--- config.mk ---
export PLATFORM = asap7
export DESIGN_NAME = simple_instr_fetch
export DESIGN_NICKNAME = d
export VERILOG_FILES = /design/src/rtl/simple_instr_fetch.sv
export SDC_FILE = /design/constraint.sdc
export NUM_CORES = 1
export LEC_CHECK = 0
export BUFFER_PORTS_ARGS = -buffer_cell BUFx4_ASAP7_75t_R
export CAP_MARGIN = 0
export CORE_MARGIN = 2.5
export CORE_UTILIZATION = 50
export CORNER = TC
export CTS_BUF_LIST = BUFx8_ASAP7_75t_R
export DETAILED_ROUTE_END_ITERATION = 10
export GPL_ROUTABILITY_DRIVEN = 0
export PLACE_DENSITY = 0.69
export SYNTH_ARGS = -nofsm -noshare
export SYNTH_HDL_FRONTEND = slang
export SYNTH_SLANG_ARGS = --single-unit
--- constraint.sdc ---
# times in ps, capacitances in fF
create_clock -name clk_i -period 500 [get_ports clk_i]
set_input_delay 25 -clock clk_i [delete_from_list [all_inputs] [get_ports clk_i]]
set_output_delay 25 -clock clk_i [all_outputs]
set_load 1 [all_outputs]
--- src/rtl/simple_instr_fetch.sv ---
// Single-issue instruction fetch: issues word-sized imem requests, buffers in-order
// responses in a small queue, and presents them to decode with static not-taken prediction.
module simple_instr_fetch #(
    parameter int                     VADDR_WIDTH      = 32,
    parameter int                     MAX_ILEN         = 32,
    parameter int                     XCPT_CAUSE_WIDTH = 32,
    parameter int                     FQ_DEPTH         = 4,
    parameter logic [VADDR_WIDTH-1:0] BOOT_ADDR        = 32'h0000_1000
) (
    input  logic                        clk_i,
    input  logic                        rst_i,
    output logic                        imem_req_valid_o,
    input  logic                        imem_req_ready_i,
    output logic [VADDR_WIDTH-1:0]      imem_req_addr_o,
    input  logic                        imem_rsp_valid_i,
    input  logic [MAX_ILEN-1:0]         imem_rsp_data_i,
    input  logic                        imem_rsp_error_i,
    input  logic                        redirect_valid_i,
    input  logic [VADDR_WIDTH-1:0]      redirect_pc_i,
    output logic                        instr_valid_o,
    input  logic                        instr_ready_i,
    output logic [VADDR_WIDTH-1:0]      instr_pc_o,
    output logic [MAX_ILEN-1:0]         instr_content_o,
    output logic                        bp_is_branch_o,
    output logic                        bp_decision_o,
    output logic [VADDR_WIDTH-1:0]      bp_pred_addr_o,
    output logic                        xcpt_valid_o,
    output logic [VADDR_WIDTH-1:0]      xcpt_origin_o,
    output logic [XCPT_CAUSE_WIDTH-1:0] xcpt_cause_o
);

    localparam int PTR_W = $clog2(FQ_DEPTH);
    localparam int CNT_W = PTR_W + 1;
    localparam logic [CNT_W-1:0] DEPTH = CNT_W'(FQ_DEPTH);

    typedef enum logic {RUN, HALT} state_e;

    // cause: 1 = access fault, 0 = misaligned redirect (only meaningful with error set)
    typedef struct packed {
        logic [VADDR_WIDTH-1:0] pc;
        logic [MAX_ILEN-1:0]    data;
        logic                   error;
        logic                   cause;
    } entry_t;

    state_e                 state_q, state_d;
    logic [VADDR_WIDTH-1:0] fetch_pc;
    logic [CNT_W-1:0]       outstanding;
    logic [CNT_W-1:0]       discard;
    logic [CNT_W-1:0]       fq_count;
    logic [PTR_W-1:0]       rd_ptr, wr_ptr;
    entry_t                 fq_mem [FQ_DEPTH];

    logic                   redirect_aligned;
    logic                   req_fire;
    logic                   rsp_push;
    logic                   pop;
    logic [CNT_W:0]         in_flight;
    logic [VADDR_WIDTH-1:0] rsp_pc;
    entry_t                 head;
    logic                   head_present;
    logic                   wr_en;
    logic [PTR_W-1:0]       wr_idx;
    entry_t                 wr_entry;

    assign redirect_aligned = (redirect_pc_i[1:0] == 2'b00);
    assign in_flight        = {1'b0, fq_count} + {1'b0, outstanding};
    assign req_fire         = imem_req_valid_o & imem_req_ready_i;
    assign rsp_push         = imem_rsp_valid_i & ~redirect_valid_i & (discard == '0);
    assign pop              = instr_valid_o & instr_ready_i;

    // Requests are consecutive words, so the oldest live one sits this far behind fetch_pc.
    assign rsp_pc = fetch_pc - VADDR_WIDTH'({outstanding, 2'b00});

    assign imem_req_valid_o = ~rst_i & (state_q == RUN) & ~redirect_valid_i
                              & (in_flight < {1'b0, DEPTH});
    assign imem_req_addr_o  = fetch_pc;

    // NOTE: every signal assigned in always_comb gets a default first, so no latch can form.
    always_comb begin
        state_d = state_q;
        if (redirect_valid_i) begin
            state_d = redirect_aligned ? RUN : HALT;
        end else if (rsp_push && imem_rsp_error_i) begin
            state_d = HALT;
        end
    end

    always_comb begin
        wr_en    = rsp_push;
        wr_idx   = wr_ptr;
        wr_entry = '{pc: rsp_pc, data: imem_rsp_data_i,
                     error: imem_rsp_error_i, cause: imem_rsp_error_i};
        if (redirect_valid_i) begin
            wr_en    = ~redirect_aligned;
            wr_idx   = '0;
            wr_entry = '{pc: redirect_pc_i, data: '0, error: 1'b1, cause: 1'b0};
        end
    end

    // NOTE: state registers use non-blocking assignments so every flop samples pre-edge values.
    always_ff @(posedge clk_i or posedge rst_i) begin
        if (rst_i) begin
            state_q     <= RUN;
            fetch_pc    <= BOOT_ADDR;
            outstanding <= '0;
            discard     <= '0;
            fq_count    <= '0;
            rd_ptr      <= '0;
            wr_ptr      <= '0;
        end else begin
            state_q     <= state_d;
            outstanding <= outstanding + CNT_W'(req_fire) - CNT_W'(imem_rsp_valid_i);
            if (redirect_valid_i) begin
                if (redirect_aligned) begin
                    fetch_pc <= redirect_pc_i;
                end
                discard  <= outstanding - CNT_W'(imem_rsp_valid_i);
                fq_count <= redirect_aligned ? '0 : CNT_W'(1);
                rd_ptr   <= '0;
                wr_ptr   <= redirect_aligned ? '0 : PTR_W'(1);
            end else begin
                if (req_fire) begin
                    fetch_pc <= fetch_pc + VADDR_WIDTH'(4);
                end
                if (imem_rsp_valid_i && discard != '0) begin
                    discard <= discard - CNT_W'(1);
                end
                fq_count <= fq_count + CNT_W'(rsp_push) - CNT_W'(pop);
                if (rsp_push) begin
                    wr_ptr <= wr_ptr + PTR_W'(1);
                end
                if (pop) begin
                    rd_ptr <= rd_ptr + PTR_W'(1);
                end
            end
        end
    end

    // NOTE: queue storage has no reset; fq_count qualifies every read, so stale entries are never seen.
    always_ff @(posedge clk_i) begin
        if (wr_en) begin
            fq_mem[wr_idx] <= wr_entry;
        end
    end

    assign head         = fq_mem[rd_ptr];
    assign head_present = (fq_count != '0);

    assign instr_valid_o   = head_present & ~redirect_valid_i;
    assign instr_pc_o      = head_present ? head.pc : '0;
    assign instr_content_o = (head_present && !head.error) ? head.data : '0;

    assign bp_is_branch_o = (instr_content_o[6:0] == 7'b1100011) ||
                            (instr_content_o[6:0] == 7'b1101111) ||
                            (instr_content_o[6:0] == 7'b1100111);
    assign bp_decision_o  = 1'b0;
    assign bp_pred_addr_o = instr_pc_o + VADDR_WIDTH'(4);

    assign xcpt_valid_o  = instr_valid_o & head.error;
    assign xcpt_origin_o = instr_pc_o;
    assign xcpt_cause_o  = head_present ? XCPT_CAUSE_WIDTH'(head.cause) : '0;

endmodule

--- asap7_excerpts/config.mk ---
# Excerpt of asap7/config.mk
# The design's config.mk overrides what is set with ?=.
export DONT_USE_CELLS          = *x1p*_ASAP7* *xp*_ASAP7*
export DONT_USE_CELLS          += SDF* ICG*
export MIN_ROUTING_LAYER       ?= M2
export MIN_CLK_ROUTING_LAYER   ?= M4
export MAX_ROUTING_LAYER       ?= M7
--- asap7_excerpts/tech.lef ---
# Excerpt of asap7/lef/asap7_tech_1x_201209.lef
LAYER M2
  TYPE ROUTING ;
  DIRECTION HORIZONTAL ;
  WIDTH 0.018 ;
  PITCH 0.045 0.036 ;
END M2
LAYER M3
  TYPE ROUTING ;
  DIRECTION VERTICAL ;
  PITCH 0.036 ;
  WIDTH 0.018 ;
END M3
LAYER M4
  TYPE ROUTING ;
  DIRECTION HORIZONTAL ;
  PITCH 0.048 ;
  WIDTH 0.024 ;
END M4
LAYER M5
  TYPE ROUTING ;
  DIRECTION VERTICAL ;
  PITCH 0.048 ;
  WIDTH 0.024 ;
END M5
LAYER M6
  TYPE ROUTING ;
  DIRECTION HORIZONTAL ;
  PITCH 0.064 ;
  WIDTH 0.032 ;
END M6
LAYER M7
  TYPE ROUTING ;
  DIRECTION VERTICAL ;
  PITCH 0.064 ;
  WIDTH 0.032 ;
  TYPE ROUTING ;
  DIRECTION VERTICAL ;
END M7
# Excerpt of asap7/lef/asap7sc7p5t_28_R_1x_220121a.lef
SITE asap7sc7p5t
  CLASS CORE ;
  SIZE 0.054 BY 0.270 ;
END asap7sc7p5t
--- asap7_excerpts/setRC.tcl ---
# Excerpt of asap7/setRC.tcl
# Resistance in kohm and capacitance in fF, per um of wire. Final timing uses extracted values instead.
set_layer_rc -layer M2 -resistance 4.62311E-02 -capacitance 1.84542E-01
set_layer_rc -layer M3 -resistance 3.63251E-02 -capacitance 1.53955E-01
set_layer_rc -layer M4 -resistance 2.03083E-02 -capacitance 1.89434E-01
set_layer_rc -layer M5 -resistance 1.93005E-02 -capacitance 1.71593E-01
set_layer_rc -layer M6 -resistance 1.18619E-02 -capacitance 1.76146E-01
set_layer_rc -layer M7 -resistance 1.25311E-02 -capacitance 1.47030E-01
set_wire_rc -signal -resistance 3.23151E-02 -capacitance 1.73323E-01
set_wire_rc -clock -resistance 5.13971E-02 -capacitance 1.44549E-01
--- asap7_excerpts/cells.lib ---
/* Excerpt of the cell library that the flow read, with its values unchanged. It holds, for a
   selection of cell families, the type with the most instances after synthesis of run 1. Some cells
   of the worst setup path after layout of run 1 are included. Some of that path's arcs have their
   delay table, with only the index points near the path's slews and loads. Where several tables fit
   an arc's edges, the slowest sets its delay; tables that set no delay on this path are left out.
   The other tables are samples, cut to their first index points. All files have the units and
   conditions of the first. Everything else is left out. */
/* asap7/lib/NLDM/asap7sc7p5t_AO_RVT_TT_nldm_211120.lib.gz */
library (asap7sc7p5t_AO_RVT_TT_nldm_211120) {
  delay_model : table_lookup;
  capacitive_load_unit (1,ff);
  leakage_power_unit : "1pW";
  time_unit : "1ps";
  voltage_unit : "1V";
  nom_temperature : 25;
  nom_voltage : 0.7;
  operating_conditions (PVT_0P7V_25C) {
    process : 1;
    temperature : 25;
    voltage : 0.7;
  }
  lu_table_template (delay_template_7x7_x1) {
    variable_1 : input_net_transition;
    variable_2 : total_output_net_capacitance;
  }
  power_lut_template (power_template_7x7_x1) {
    variable_1 : input_transition_time;
    variable_2 : total_output_net_capacitance;
  }
  cell (AO21x1_ASAP7_75t_R) {
    area : 0.08748;
    leakage_power () {
      value : 121.333;
    }
    pin (Y) {
      direction : output;
      function : "(A1 * A2) + (B)";
      internal_power () {
        related_pin : "B";
        when : "(!A1 * !A2)";
        rise_power (power_template_7x7_x1) {
          index_1 ("5, 10");
          index_2 ("0.72, 1.44, 2.88");
          values ( \
            "0.101072, 0.105126, 0.108445", \
            "0.096912, 0.100737, 0.104178" \
          );
        }
      }
    }
    pin (A1) {
      direction : input;
      capacitance : 0.556025;
    }
    pin (A2) {
      direction : input;
      capacitance : 0.57002;
    }
    pin (B) {
      direction : input;
      capacitance : 0.570737;
    }
  }
  cell (AOI22x1_ASAP7_75t_R) {
    area : 0.1458;
    pin (Y) {
      direction : output;
      function : "(!A1 * !B1) + (!A1 * !B2) + (!A2 * !B1) + (!A2 * !B2)";
      timing () {
        related_pin : "A2";
        timing_sense : negative_unate;
        timing_type : combinational;
        when : "(A1 * !B1 * B2)";
        cell_fall (delay_template_7x7_x1) {
          index_1 ("10, 20");
          index_2 ("1.44, 2.88, 5.76");
          values ( \
            "11.8337, 16.0392, 24.4805", \
            "14.8723, 19.2558, 27.586" \
          );
        }
      }
    }
    pin (A1) {
      direction : input;
      capacitance : 1.07125;
    }
    pin (A2) {
      direction : input;
      capacitance : 1.20547;
    }
    pin (B1) {
      direction : input;
      capacitance : 0.977455;
    }
    pin (B2) {
      direction : input;
      capacitance : 1.12135;
    }
  }
}
/* asap7/lib/NLDM/asap7sc7p5t_INVBUF_RVT_TT_nldm_220122.lib.gz */
library (asap7sc7p5t_INVBUF_RVT_TT_nldm_211120) {
  cell (BUFx2_ASAP7_75t_R) {
    area : 0.0729;
    leakage_power () {
      value : 136.426;
    }
    pin (Y) {
      direction : output;
      function : "A";
    }
    pin (A) {
      direction : input;
      capacitance : 0.534279;
    }
  }
}
/* asap7/lib/NLDM/asap7sc7p5t_OA_RVT_TT_nldm_211120.lib.gz */
library (asap7sc7p5t_OA_RVT_TT_nldm_211120) {
  lu_table_template (delay_template_7x7_x1) {
    variable_1 : input_net_transition;
    variable_2 : total_output_net_capacitance;
  }
  cell (OA211x2_ASAP7_75t_R) {
    area : 0.11664;
    pin (Y) {
      direction : output;
      function : "(A1 * B * C) + (A2 * B * C)";
      timing () {
        related_pin : "B";
        timing_sense : positive_unate;
        timing_type : combinational;
        when : "(A1 * !A2 * C)";
        cell_rise (delay_template_7x7_x1) {
          index_1 ("20, 40, 80");
          index_2 ("1.44, 2.88");
          values ( \
            "30.5514, 34.6914", \
            "35.2752, 39.3389", \
            "41.9264, 46.1961" \
          );
        }
      }
    }
    pin (A1) {
      direction : input;
      capacitance : 0.488092;
    }
    pin (A2) {
      direction : input;
      capacitance : 0.516908;
    }
    pin (B) {
      direction : input;
      capacitance : 0.393812;
    }
    pin (C) {
      direction : input;
      capacitance : 0.404454;
    }
  }
}
/* asap7/lib/NLDM/asap7sc7p5t_SEQ_RVT_TT_nldm_220123.lib */
library (asap7sc7p5t_SEQ_RVT_TT_nldm_220123) {
  lu_table_template (delay_template_7x7) {
    variable_1 : input_net_transition;
    variable_2 : total_output_net_capacitance;
  }
  power_lut_template (passive_power_template_7x1) {
    variable_1 : input_transition_time;
  }
  cell (DFFASRHQNx1_ASAP7_75t_R) {
    area : 0.37908;
    pin (QN) {
      direction : output;
      function : "IQN";
      timing () {
        related_pin : "CLK";
        timing_sense : non_unate;
        timing_type : rising_edge;
        cell_fall (delay_template_7x7) {
          index_1 ("10, 20, 40");
          index_2 ("2.88, 5.76");
          values ( \
            "68.9454, 82.3745", \
            "72.3062, 85.7377", \
            "77.9739, 91.4094" \
          );
        }
      }
    }
    pin (CLK) {
      direction : input;
      capacitance : 0.462899;
    }
    pin (D) {
      direction : input;
      capacitance : 0.561679;
    }
    pin (RESETN) {
      direction : input;
      capacitance : 0.73979;
    }
    pin (SETN) {
      direction : input;
      capacitance : 1.07945;
    }
    ff (IQN,IQNN) {
      clear : "!SETN";
      clocked_on : "CLK";
      next_state : "!D";
      preset : "!RESETN";
    }
  }
  cell (DFFHQNx1_ASAP7_75t_R) {
    area : 0.2916;
    leakage_power () {
      value : 229.737;
    }
    pin (QN) {
      direction : output;
      function : "IQN";
    }
    pin (CLK) {
      direction : input;
      capacitance : 0.474736;
      internal_power () {
        when : "(!D * !QN)";
        fall_power (passive_power_template_7x1) {
          index_1 ("5, 10");
          values ( \
            "0.573837, 0.570405" \
          );
        }
      }
    }
    pin (D) {
      direction : input;
      capacitance : 0.558822;
    }
    ff (IQN,IQNN) {
      clocked_on : "CLK";
      next_state : "!D";
    }
  }
}
/* asap7/lib/NLDM/asap7sc7p5t_SIMPLE_RVT_TT_nldm_211120.lib.gz */
library (asap7sc7p5t_SIMPLE_RVT_TT_nldm_211120) {
  lu_table_template (delay_template_7x7_x1) {
    variable_1 : input_net_transition;
    variable_2 : total_output_net_capacitance;
  }
  cell (AND2x2_ASAP7_75t_R) {
    area : 0.08748;
    leakage_power () {
      value : 149.786;
    }
    pin (Y) {
      direction : output;
      function : "(A * B)";
    }
    pin (A) {
      direction : input;
      capacitance : 0.483326;
    }
    pin (B) {
      direction : input;
      capacitance : 0.526322;
    }
  }
  cell (NAND2x1_ASAP7_75t_R) {
    area : 0.08748;
    leakage_power () {
      value : 91.2355;
    }
    pin (Y) {
      direction : output;
      function : "(!A) + (!B)";
    }
    pin (A) {
      direction : input;
      capacitance : 0.990183;
    }
    pin (B) {
      direction : input;
      capacitance : 0.990331;
    }
  }
  cell (NAND3x2_ASAP7_75t_R) {
    area : 0.2916;
    pin (Y) {
      direction : output;
      function : "(!A) + (!B) + (!C)";
      timing () {
        related_pin : "C";
        timing_sense : negative_unate;
        timing_type : combinational;
        cell_rise (delay_template_7x7_x1) {
          index_1 ("20, 40, 80");
          index_2 ("2.88, 5.76, 11.52");
          values ( \
            "22.8768, 28.9642, 40.6986", \
            "30.3928, 36.5125, 48.3052", \
            "41.7098, 49.9262, 63.3462" \
          );
        }
      }
    }
    pin (A) {
      direction : input;
      capacitance : 2.64384;
    }
    pin (B) {
      direction : input;
      capacitance : 2.58437;
    }
    pin (C) {
      direction : input;
      capacitance : 2.38467;
    }
  }
  cell (OR4x1_ASAP7_75t_R) {
    area : 0.10206;
    pin (Y) {
      direction : output;
      function : "(A) + (B) + (C) + (D)";
      timing () {
        related_pin : "B";
        timing_sense : positive_unate;
        timing_type : combinational;
        cell_fall (delay_template_7x7_x1) {
          index_1 ("20, 40");
          index_2 ("0.72, 1.44, 2.88");
          values ( \
            "37.5363, 41.6042, 48.1986", \
            "42.1769, 46.2311, 52.866" \
          );
        }
      }
    }
    pin (A) {
      direction : input;
      capacitance : 0.596175;
    }
    pin (B) {
      direction : input;
      capacitance : 0.551855;
    }
    pin (C) {
      direction : input;
      capacitance : 0.547777;
    }
    pin (D) {
      direction : input;
      capacitance : 0.567232;
    }
  }
  cell (XNOR2x2_ASAP7_75t_R) {
    area : 0.16038;
    pin (Y) {
      direction : output;
      function : "(A * B) + (!A * !B)";
      timing () {
        related_pin : "B";
        timing_sense : negative_unate;
        timing_type : combinational;
        when : "!A";
        cell_rise (delay_template_7x7_x1) {
          index_1 ("20, 40");
          index_2 ("1.44, 2.88, 5.76");
          values ( \
            "32.7222, 36.0274, 42.0367", \
            "37.669, 40.9712, 46.978" \
          );
        }
      }
    }
    pin (A) {
      direction : input;
      capacitance : 0.972655;
    }
    pin (B) {
      direction : input;
      capacitance : 0.940348;
    }
  }
}
-- Cells and area after synthesis of run 1, for the excerpt's cell types
- instances and area (library cell ; count ; area of all instances (sq um)):
    DFFHQNx1 ; 264 ; 76.982
    AO21x1 ; 237 ; 20.733
    AND2x2 ; 217 ; 18.983
    BUFx2 ; 217 ; 15.819
    NAND2x1 ; 191 ; 16.709
    OA211x2 ; 114 ; 13.297
    DFFASRHQNx1 ; 46 ; 17.438
    XNOR2x2 ; 46 ; 7.377
    OR4x1 ; 23 ; 2.347
    AOI22x1 ; 17 ; 2.479
    other types (29) ; 712 ; 64.779
    total ; 2084 ; 256.943

-- Cell delays on the worst setup path of the routed design of run 1
Loads are pin plus wire capacitance. Wire resistance can move a delay away from a plain table lookup.
- path kind: reg2out
- clock arrival at the launching flip-flop: 83.9 ps
- arc by arc (library cell ; pins ; edge in and out ; input wire delay (ps) ; slew at the input (ps) ; load (fF) ; cell delay (ps) ; output arrival (ps)):
    DFFASRHQNx1 ; CLK -> QN ; rise -> fall ; 0.0 ; 15.2 ; 5.63 ; 83.3 ; 167.2
    NAND3x2 ; C -> Y ; fall -> rise ; 0.5 ; 57.1 ; 10.12 ; 49.9 ; 217.6
    OA211x2 ; B -> Y ; rise -> rise ; 5.9 ; 69.4 ; 1.25 ; 39.6 ; 263.1
    AOI22x1 ; A2 -> Y ; rise -> fall ; 0.1 ; 14.3 ; 2.88 ; 17.1 ; 280.3
    OR4x1 ; C -> Y ; fall -> fall ; 0.7 ; 27.5 ; 2.99 ; 51.2 ; 332.3
    OR4x1 ; D -> Y ; fall -> fall ; 0.8 ; 30.7 ; 3.92 ; 55.7 ; 388.8
    OR4x1 ; B -> Y ; fall -> fall ; 0.8 ; 37.6 ; 1.63 ; 46.5 ; 436.0
    XNOR2x2 ; B -> Y ; fall -> rise ; 0.2 ; 20.9 ; 1.22 ; 32.4 ; 468.6
    BUFx6f ; A -> Y ; rise -> rise ; 0.0 ; 11.4 ; 1.37 ; 15.6 ; 484.3
- arrival time: 484.4 ps
- data required time: 475.0 ps
- path slack: -9.4 ps

==> run metrics, run 1 <==
status=complete, but fails checks; failing checks=setup timing; drt pass-1 iters=4; Post-DP HPWL=4510 um; Synth Flop Type=DFFHQNx1; post-layout instance count excluding filler cells=2605; most frequent cell after synthesis=DFFHQNx1; CTS buffer count=39; Die Outline Area=766 um^2; share of flip-flops with an asynchronous set or reset=14.8%; synth top area cells=DFFHQNx1 30%, AO21x1 8.1%, AND2x2 7.4%; CP arrival=484 ps; post-synthesis cell area=257 um^2; final period utilization=102%; I/O pin count=268; Iteration-0 DRC Markers=435; final WL=6630 um; Seq/Total Area, Yosys=36.7%; Setup crit end kind=primary output; Final Hold Viols=0; CORE AREA=507 um^2; Slew Viols, Final=0; Sw Share=33.8%; largest net degree at the start of global routing=103; vias in the first global route=17400; H-tree depth=2; fmax=1960 MHz; Worst-Skew Late Latency=86 ps; sequential share of power=34.0%; I/O Buffers=235; Int Pwr=2380 uW; Yosys top cell by area=DFFHQNx1; sw power=1220 uW; most instantiated cells after synthesis=264 x DFFHQNx1, 237 x AO21x1, 217 x AND2x2, 217 x BUFx2, 191 x NAND2x1; first-pass GRT wire length=9850 um; share of cells above drive strength 1=43.3%; MaxCap Viol Count=0; Vias/cell=7.49; Mean Syn Cell Area=0.123 um^2; HP Class=input pin to register; clock sinks=310; gr usage total=10.0%; Cells after DPL=2378; Comb power frac=49.8%; grt ovf=0; top cell type's share of synthesized area=30.0%; CTS tree=built; clock tree buffer depth=3; worst relative slew slack=24.8%; Initial Utilization=50.7%; CTS clk-pin slew, worst paths=15 ps; NumNets Final=2486; Final min period=509 ps; Die H=27.7 um; # DRC=0; # diodes=0; Worst-Margin Slew=241 ps; Setup Crit Path Kind=register to primary output; via count=19500; Distinct cells, synth=39; leakage=0.273 uW; r2r setup slk=54 ps; Critical Path RT=475 ps; Clk network pwr share=16.2%; critical path fanouts, max=11; final setup violation count=4; Die W=27.7 um; Final WS setup=-9.42 ps; Setup TNS Final=-11.3 ps; #FFs+latches synth=310; Mapped Cells=2084; unrepaired setup endpoints after global routing=yes; area grow syn2layout=16.7%; routed len/inst=2.55 um; ANT nets after route=0; clock root buffer=BUFx8; CP Launch Type=register; Max VDD drop=0.00389 V; row count=83; P per Cell Area=12000 nW/um^2; Yosys warning count=1; Worst Skew=6.73 ps
-- placed cells by master (no fill, tap or decap), types with 18 or more instances in the layout --
master / synthesis / routed
OR4x1: 23 / 23
AO21x1: 237 / 237
TIELOx1: 1 / 32
AND4x1: 18 / 18
OR3x1: 41 / 41
AND3x1: 32 / 30
BUFx8: 0 / 47
DFFHQNx1: 264 / 264
BUFx2: 217 / 136
AND2x2: 217 / 217
OR2x2: 27 / 27
BUFx4: 0 / 226
NAND2x1: 191 / 189
BUFx3: 3 / 40
DFFASRHQNx1: 46 / 46
XNOR2x2: 46 / 46
OAI21x1: 29 / 29
INVx1: 180 / 192
AOI21x1: 66 / 66
OA21x2: 129 / 129
NOR2x1: 111 / 109
OA211x2: 114 / 114
TIEHIx1: 1 / 46
-- cell families after synthesis --
logic type	after synthesis	synth area share (%)
AO/OA/AOI/OAI	640	26.8
XOR/XNOR	49	3.06
adder cells (fa/ha/maj)	4	0.289
buffers and inverters	401	9.38
flip-flops	310	36.7
other	2	0.0340
AND/OR/NAND/NOR	678	23.7
-- sequential cells by signal, summed over array words and instances (netlist names) --
name,flops
fq_mem,264
imem_req_addr_o,32
discard,3
fq_count,3
outstanding,3
rd_ptr,2
wr_ptr,2
state_q,1
-- what timing repair did --
action                     4_1_cts  5_1_grt
gates cloned                     5        2
hold endpoints to repair       172       15
setup endpoints to repair       44       44
pin swaps                        7       14
hold buffers                   121       15
gates resized for setup         30       24
setup buffers                    8        8
-- worst paths after layout --
kind                                                 from                         endpoint  cells past startpoint
min in group asynchronous                           rst_i         outstanding[1]$_DFF_PP0_                      4
setup reg to reg           imem_req_addr_o[5]$_DFFE_PP0P_  imem_req_addr_o[31]$_DFFE_PP0P_                      7
setup / recovery                    fq_count[0]$_DFF_PP0_               bp_pred_addr_o[29]                      8
hold / removal                        imem_rsp_data_i[29]          fq_mem[2][31]$_DFFE_PP_                      4
max in group asynchronous                           rst_i  imem_req_addr_o[12]$_DFFE_PP1P_                      4
hold reg to reg                   fq_mem[2][34]$_DFFE_PP_          fq_mem[2][34]$_DFFE_PP_                      1
-- through the flow --
step / cell area, um^2 / utilization [%] / power, uW / setup slack (ps) / hold WS, ps
floorplan: 260 / - / 2460 / 77.1 / 33.2
global placement: 277 / 54.6 / 2940 / 40.7 / 53.5
detailed placement: 277 / 54.6 / 2960 / 38.4 / 54.9
CTS: 297 / 58.6 / 3590 / -17.3 / 0.0517
global route: 300 / 59.2 / 3720 / -23.6 / -0.172
finish: 300 / 59.2 / 3600 / -9.42 / 4.57
-- power by group through the flow --
stage          clock network, uW  registers (uW)  logic (uW)
2_1_floorplan                  0            1210        1250
3_3_place_gp                   0            1240        1700
3_5_place_dp                   0            1240        1720
4_1_cts                      589            1220        1780
5_1_grt                      614            1230        1880
6_report                     585            1220        1790
-- layer usage --
layer  vias to the layer above  track usage, %  wire length (um)  part of all wire, %
M1                        7463               -                 -                    -
M2                       10600            23.5              2560                   39
M3                        1205            19.2              3010                   45
M4                         214            3.79               806                   12
M5                           0            2.21               251                  3.8
M6                           0               0                 0                    0
M7                           -               0                 0                    0
-- critical path: stages (launching register included) --
cell and delay, ps:
DFFASRHQNx1 83, NAND3x2 50, OA211x2 40, AOI22x1 17, OR4x1 51, OR4x1 56, OR4x1 46, XNOR2x2 32
BUFx6f 16
-- layout make-up --
| cell class | count | area, um^2 |
|---|---|---|
| Fill cell | 2775 | 207 |
| Multi-Input combinational cell | 1371 | 139 |
| Sequential cell | 310 | 94.4 |
| Timing Repair Buffer | 431 | 41.2 |
| Inverter | 180 | 8.00 |
| Clock buffer | 45 | 7.87 |
| Tap cell | 166 | 4.84 |
| Tie cell | 78 | 3.41 |
| Clock inverter | 23 | 1.18 |
| Timing Repair inverter | 1 | 0.0583 |
No activity file was read; power rests on OpenSTA's default activity.
==> run 2: changes to the inputs <==
--- a/config.mk
+++ b/config.mk
@@ -8,12 +8,12 @@
 export BUFFER_PORTS_ARGS = -buffer_cell BUFx4_ASAP7_75t_R
 export CAP_MARGIN = 0
 export CORE_MARGIN = 2.5
-export CORE_UTILIZATION = 50
+export CORE_UTILIZATION = 35
 export CORNER = TC
 export CTS_BUF_LIST = BUFx8_ASAP7_75t_R
 export DETAILED_ROUTE_END_ITERATION = 10
 export GPL_ROUTABILITY_DRIVEN = 0
-export PLACE_DENSITY = 0.69
+export PLACE_DENSITY = 0.52
 export SYNTH_ARGS = -nofsm -noshare
 export SYNTH_HDL_FRONTEND = slang
 export SYNTH_SLANG_ARGS = --single-unit
==> run 2 against run 1 <==
The run still ends with setup timing unresolved. Via count increased by 0.90%. Final cell count grew 4.8%. Global-route usage fell by 1.9 points. Sequential power barely moved. Largest cell class unchanged. Highest routed layer unchanged.
==> run metrics, run 2 (synthesis results as in run 1) <==
WL M3=3160 um (+4.8%); area grow syn2layout=19.3%; post-layout instance count excluding filler cells=2730 (+4.8%); Worst-Margin Slew=293 ps (+52.5 ps); Worst path slowest cell=DFFASRHQNx1; grt ovf=0 (unchanged); Final WS setup=-3.40 ps (+6.03 ps); I/O pin count=268 (unchanged); NumNets Final=2522 (+1.4%); H-tree depth=2 (unchanged); Hold Slack=5.60 ps (+1.02 ps); critical path fanouts, max=8 (-3); CORE AREA=723 um^2 (+43%); CTS clk-pin slew, worst paths=15 ps (about the same); CTS buffer count=42 (+7.7%); ANT nets after route=0 (unchanged); Final Hold Viols=0 (unchanged); most frequent cells in the layout=264 x DFFHQNx1, 237 x AO21x1, 231 x BUFx4; share of cells above drive strength 1=44.4% (+1.1 points); drt pass-1 iters=4 (unchanged); Setup crit end kind=primary output; CP Launch Type=register; # diodes=0 (unchanged); Worst-Skew Late Latency=88 ps (+2 ps); worst relative slew slack=8.43% (-16 points); final period utilization=101% (-1.2 points); clock root buffer=BUFx8; sequential cell area=94.4 um^2 (unchanged); Multi-input gate area=139 um^2 (+0.35%); Filler cells=3752 (+35%); first-pass GRT wire length=10700 um (+8.3%); clock sinks=310 (unchanged); Die W=32.1 um (+16%); via count=19700 (+0.90%); final WL=7280 um (+9.8%); row count=99 (+19%); largest net degree at the start of global routing=94 (-8.7%); CP arrival=478 ps (-6 ps); CTS tree=built; routed len/inst=2.67 um (+4.7%); HP Class=input pin to register; I/O Buffers=235 (unchanged); Cells after DPL=2464 (+3.6%); most common cell after layout, fill and taps aside=DFFHQNx1; Critical Path RT=475 ps (about the same); crit-path max cell delay=60 ps (-23 ps); Setup Crit Path Kind=register to primary output; Iteration-0 DRC Markers=341 (-22%); Post-DP HPWL=4990 um (+11%); failing checks=setup timing; Vias/cell=7.21 (-3.7%); cells along the critical path=BUFx6f, BUFx12f, BUFx12f, NAND2x2, OA211x2, AOI22x1, OR4x1, OR4x1, OR4x1, XNOR2x2, BUFx6f; Max VDD drop=0.00537 V (+38%); clock tree buffer depth=3 (unchanged); Final min period=503 ps (-6.03 ps); fmax=1990 MHz (+1.2%); Initial Utilization=35.5% (-15 points); P per Cell Area=12000 nW/um^2 (+0.17%); final setup violation count=1 (-3); Slew Viols, Final=0 (unchanged); # DRC=0 (unchanged); status=complete, but fails checks; gr usage total=8.12% (-1.9 points); Die H=32.1 um (+16%); MaxCap Viol Count=0 (unchanged); vias in the first global route=18000 (+3.3%); unrepaired setup endpoints after global routing=yes; max reg flops=264 (unchanged); Die Outline Area=1030 um^2 (+35%); most used cell, CP=OR4x1; leakage=0.279 uW (+2.0%); Worst Skew=7.36 ps (+0.627 ps); M4 wire length=697 um (-14%); largest reg by FF count=fq_mem; Setup TNS Final=-3.40 ps (+7.90 ps); detailed-routing wirelength on M2=3150 um (+23%)
## run 2: cell count changes in the layout (fill, tap and decap cells not counted), sizes merged
cell,before,now
BUF,476,511
INV,204,211
NOR3,4,5
## run 2: path summary, 6_finish.rpt
check,from,endpoint,slack [ps],depth (start not counted)
setup / recovery,rd_ptr[0]$_DFFE_PP0P_,bp_pred_addr_o[29],-3,11
hold / removal,imem_rsp_data_i[24],fq_mem[0][26]$_DFFE_PP_,6,4
setup reg to reg,imem_req_addr_o[3]$_DFFE_PP0P_,imem_req_addr_o[31]$_DFFE_PP0P_,66,7
hold reg to reg,fq_mem[2][35]$_DFFE_PP_,fq_mem[2][35]$_DFFE_PP_,54,1
max in group asynchronous,rst_i,imem_req_addr_o[12]$_DFFE_PP1P_,404,4
min in group asynchronous,rst_i,imem_req_addr_o[1]$_DFFE_PP0P_,10,4
## run 2: timing repair
item                                   CTS  global route
setup buffers                           13             7
hold buffers                           158             5
endpoints found under the hold margin  224             5
resized for setup                       24            31
setup endpoints to repair               48            17
cloned                                   3             2
pin swaps                                8            17
## run 2: layer usage
metal  vias to the layer above  part of all wire, %  global-route usage [%]
M3                         999                   43                    14.9
M2                       10900                   43                    19.8
M1                        7542                    -                       -
M5                           0                  3.7                    2.01
M4                         215                  9.6                    3.07
M7                           -                    0                       0
M6                           0                    0                       0
## run 2: final cells by class
class	instances	area share, %
Tap cell	248	2.36
Timing Repair inverter	1	0.0190
Timing Repair Buffer	463	14.3
Inverter	180	2.61
Clock buffer	48	2.74
Clock inverter	30	0.566
Sequential cell	310	30.8
Multi-Input combinational cell	1372	45.5
Tie cell	78	1.11
## run 2: power by group
| part | switching (uW) | total, uW | internal, uW |
|---|---|---|---|
| Combinational | 811 | 1830 | 1020 |
| Sequential | 152 | 1220 | 1070 |
| Clock | 293 | 633 | 339 |
| Total | 1260 | 3680 | 2430 |
## run 2: worst max-delay path, delay by kind of cell (launching register included)
| family | cells | cell delay (ps) |
|---|---|---|
| AO/OA/AOI/OAI | 2 | 46 |
| XOR/XNOR | 1 | 33 |
| buffers and inverters | 4 | 84 |
| flip-flops | 1 | 60 |
| AND/OR/NAND/NOR | 4 | 161 |
## run 2: stage by stage
| step | area, um^2 | util, % | setup slack [ps] | total power, uW |
|---|---|---|---|---|
| finish | 306 | 42.4 | -3.40 | 3680 |
| global route | 306 | 42.4 | -15.6 | 3830 |
| CTS | 304 | 42.1 | -13.9 | 3690 |
| detailed placement | 280 | 38.7 | 33.2 | 2990 |
| global placement | 280 | 38.7 | 39.8 | 2990 |
| floorplan | 260 | - | 77.1 | 2460 |
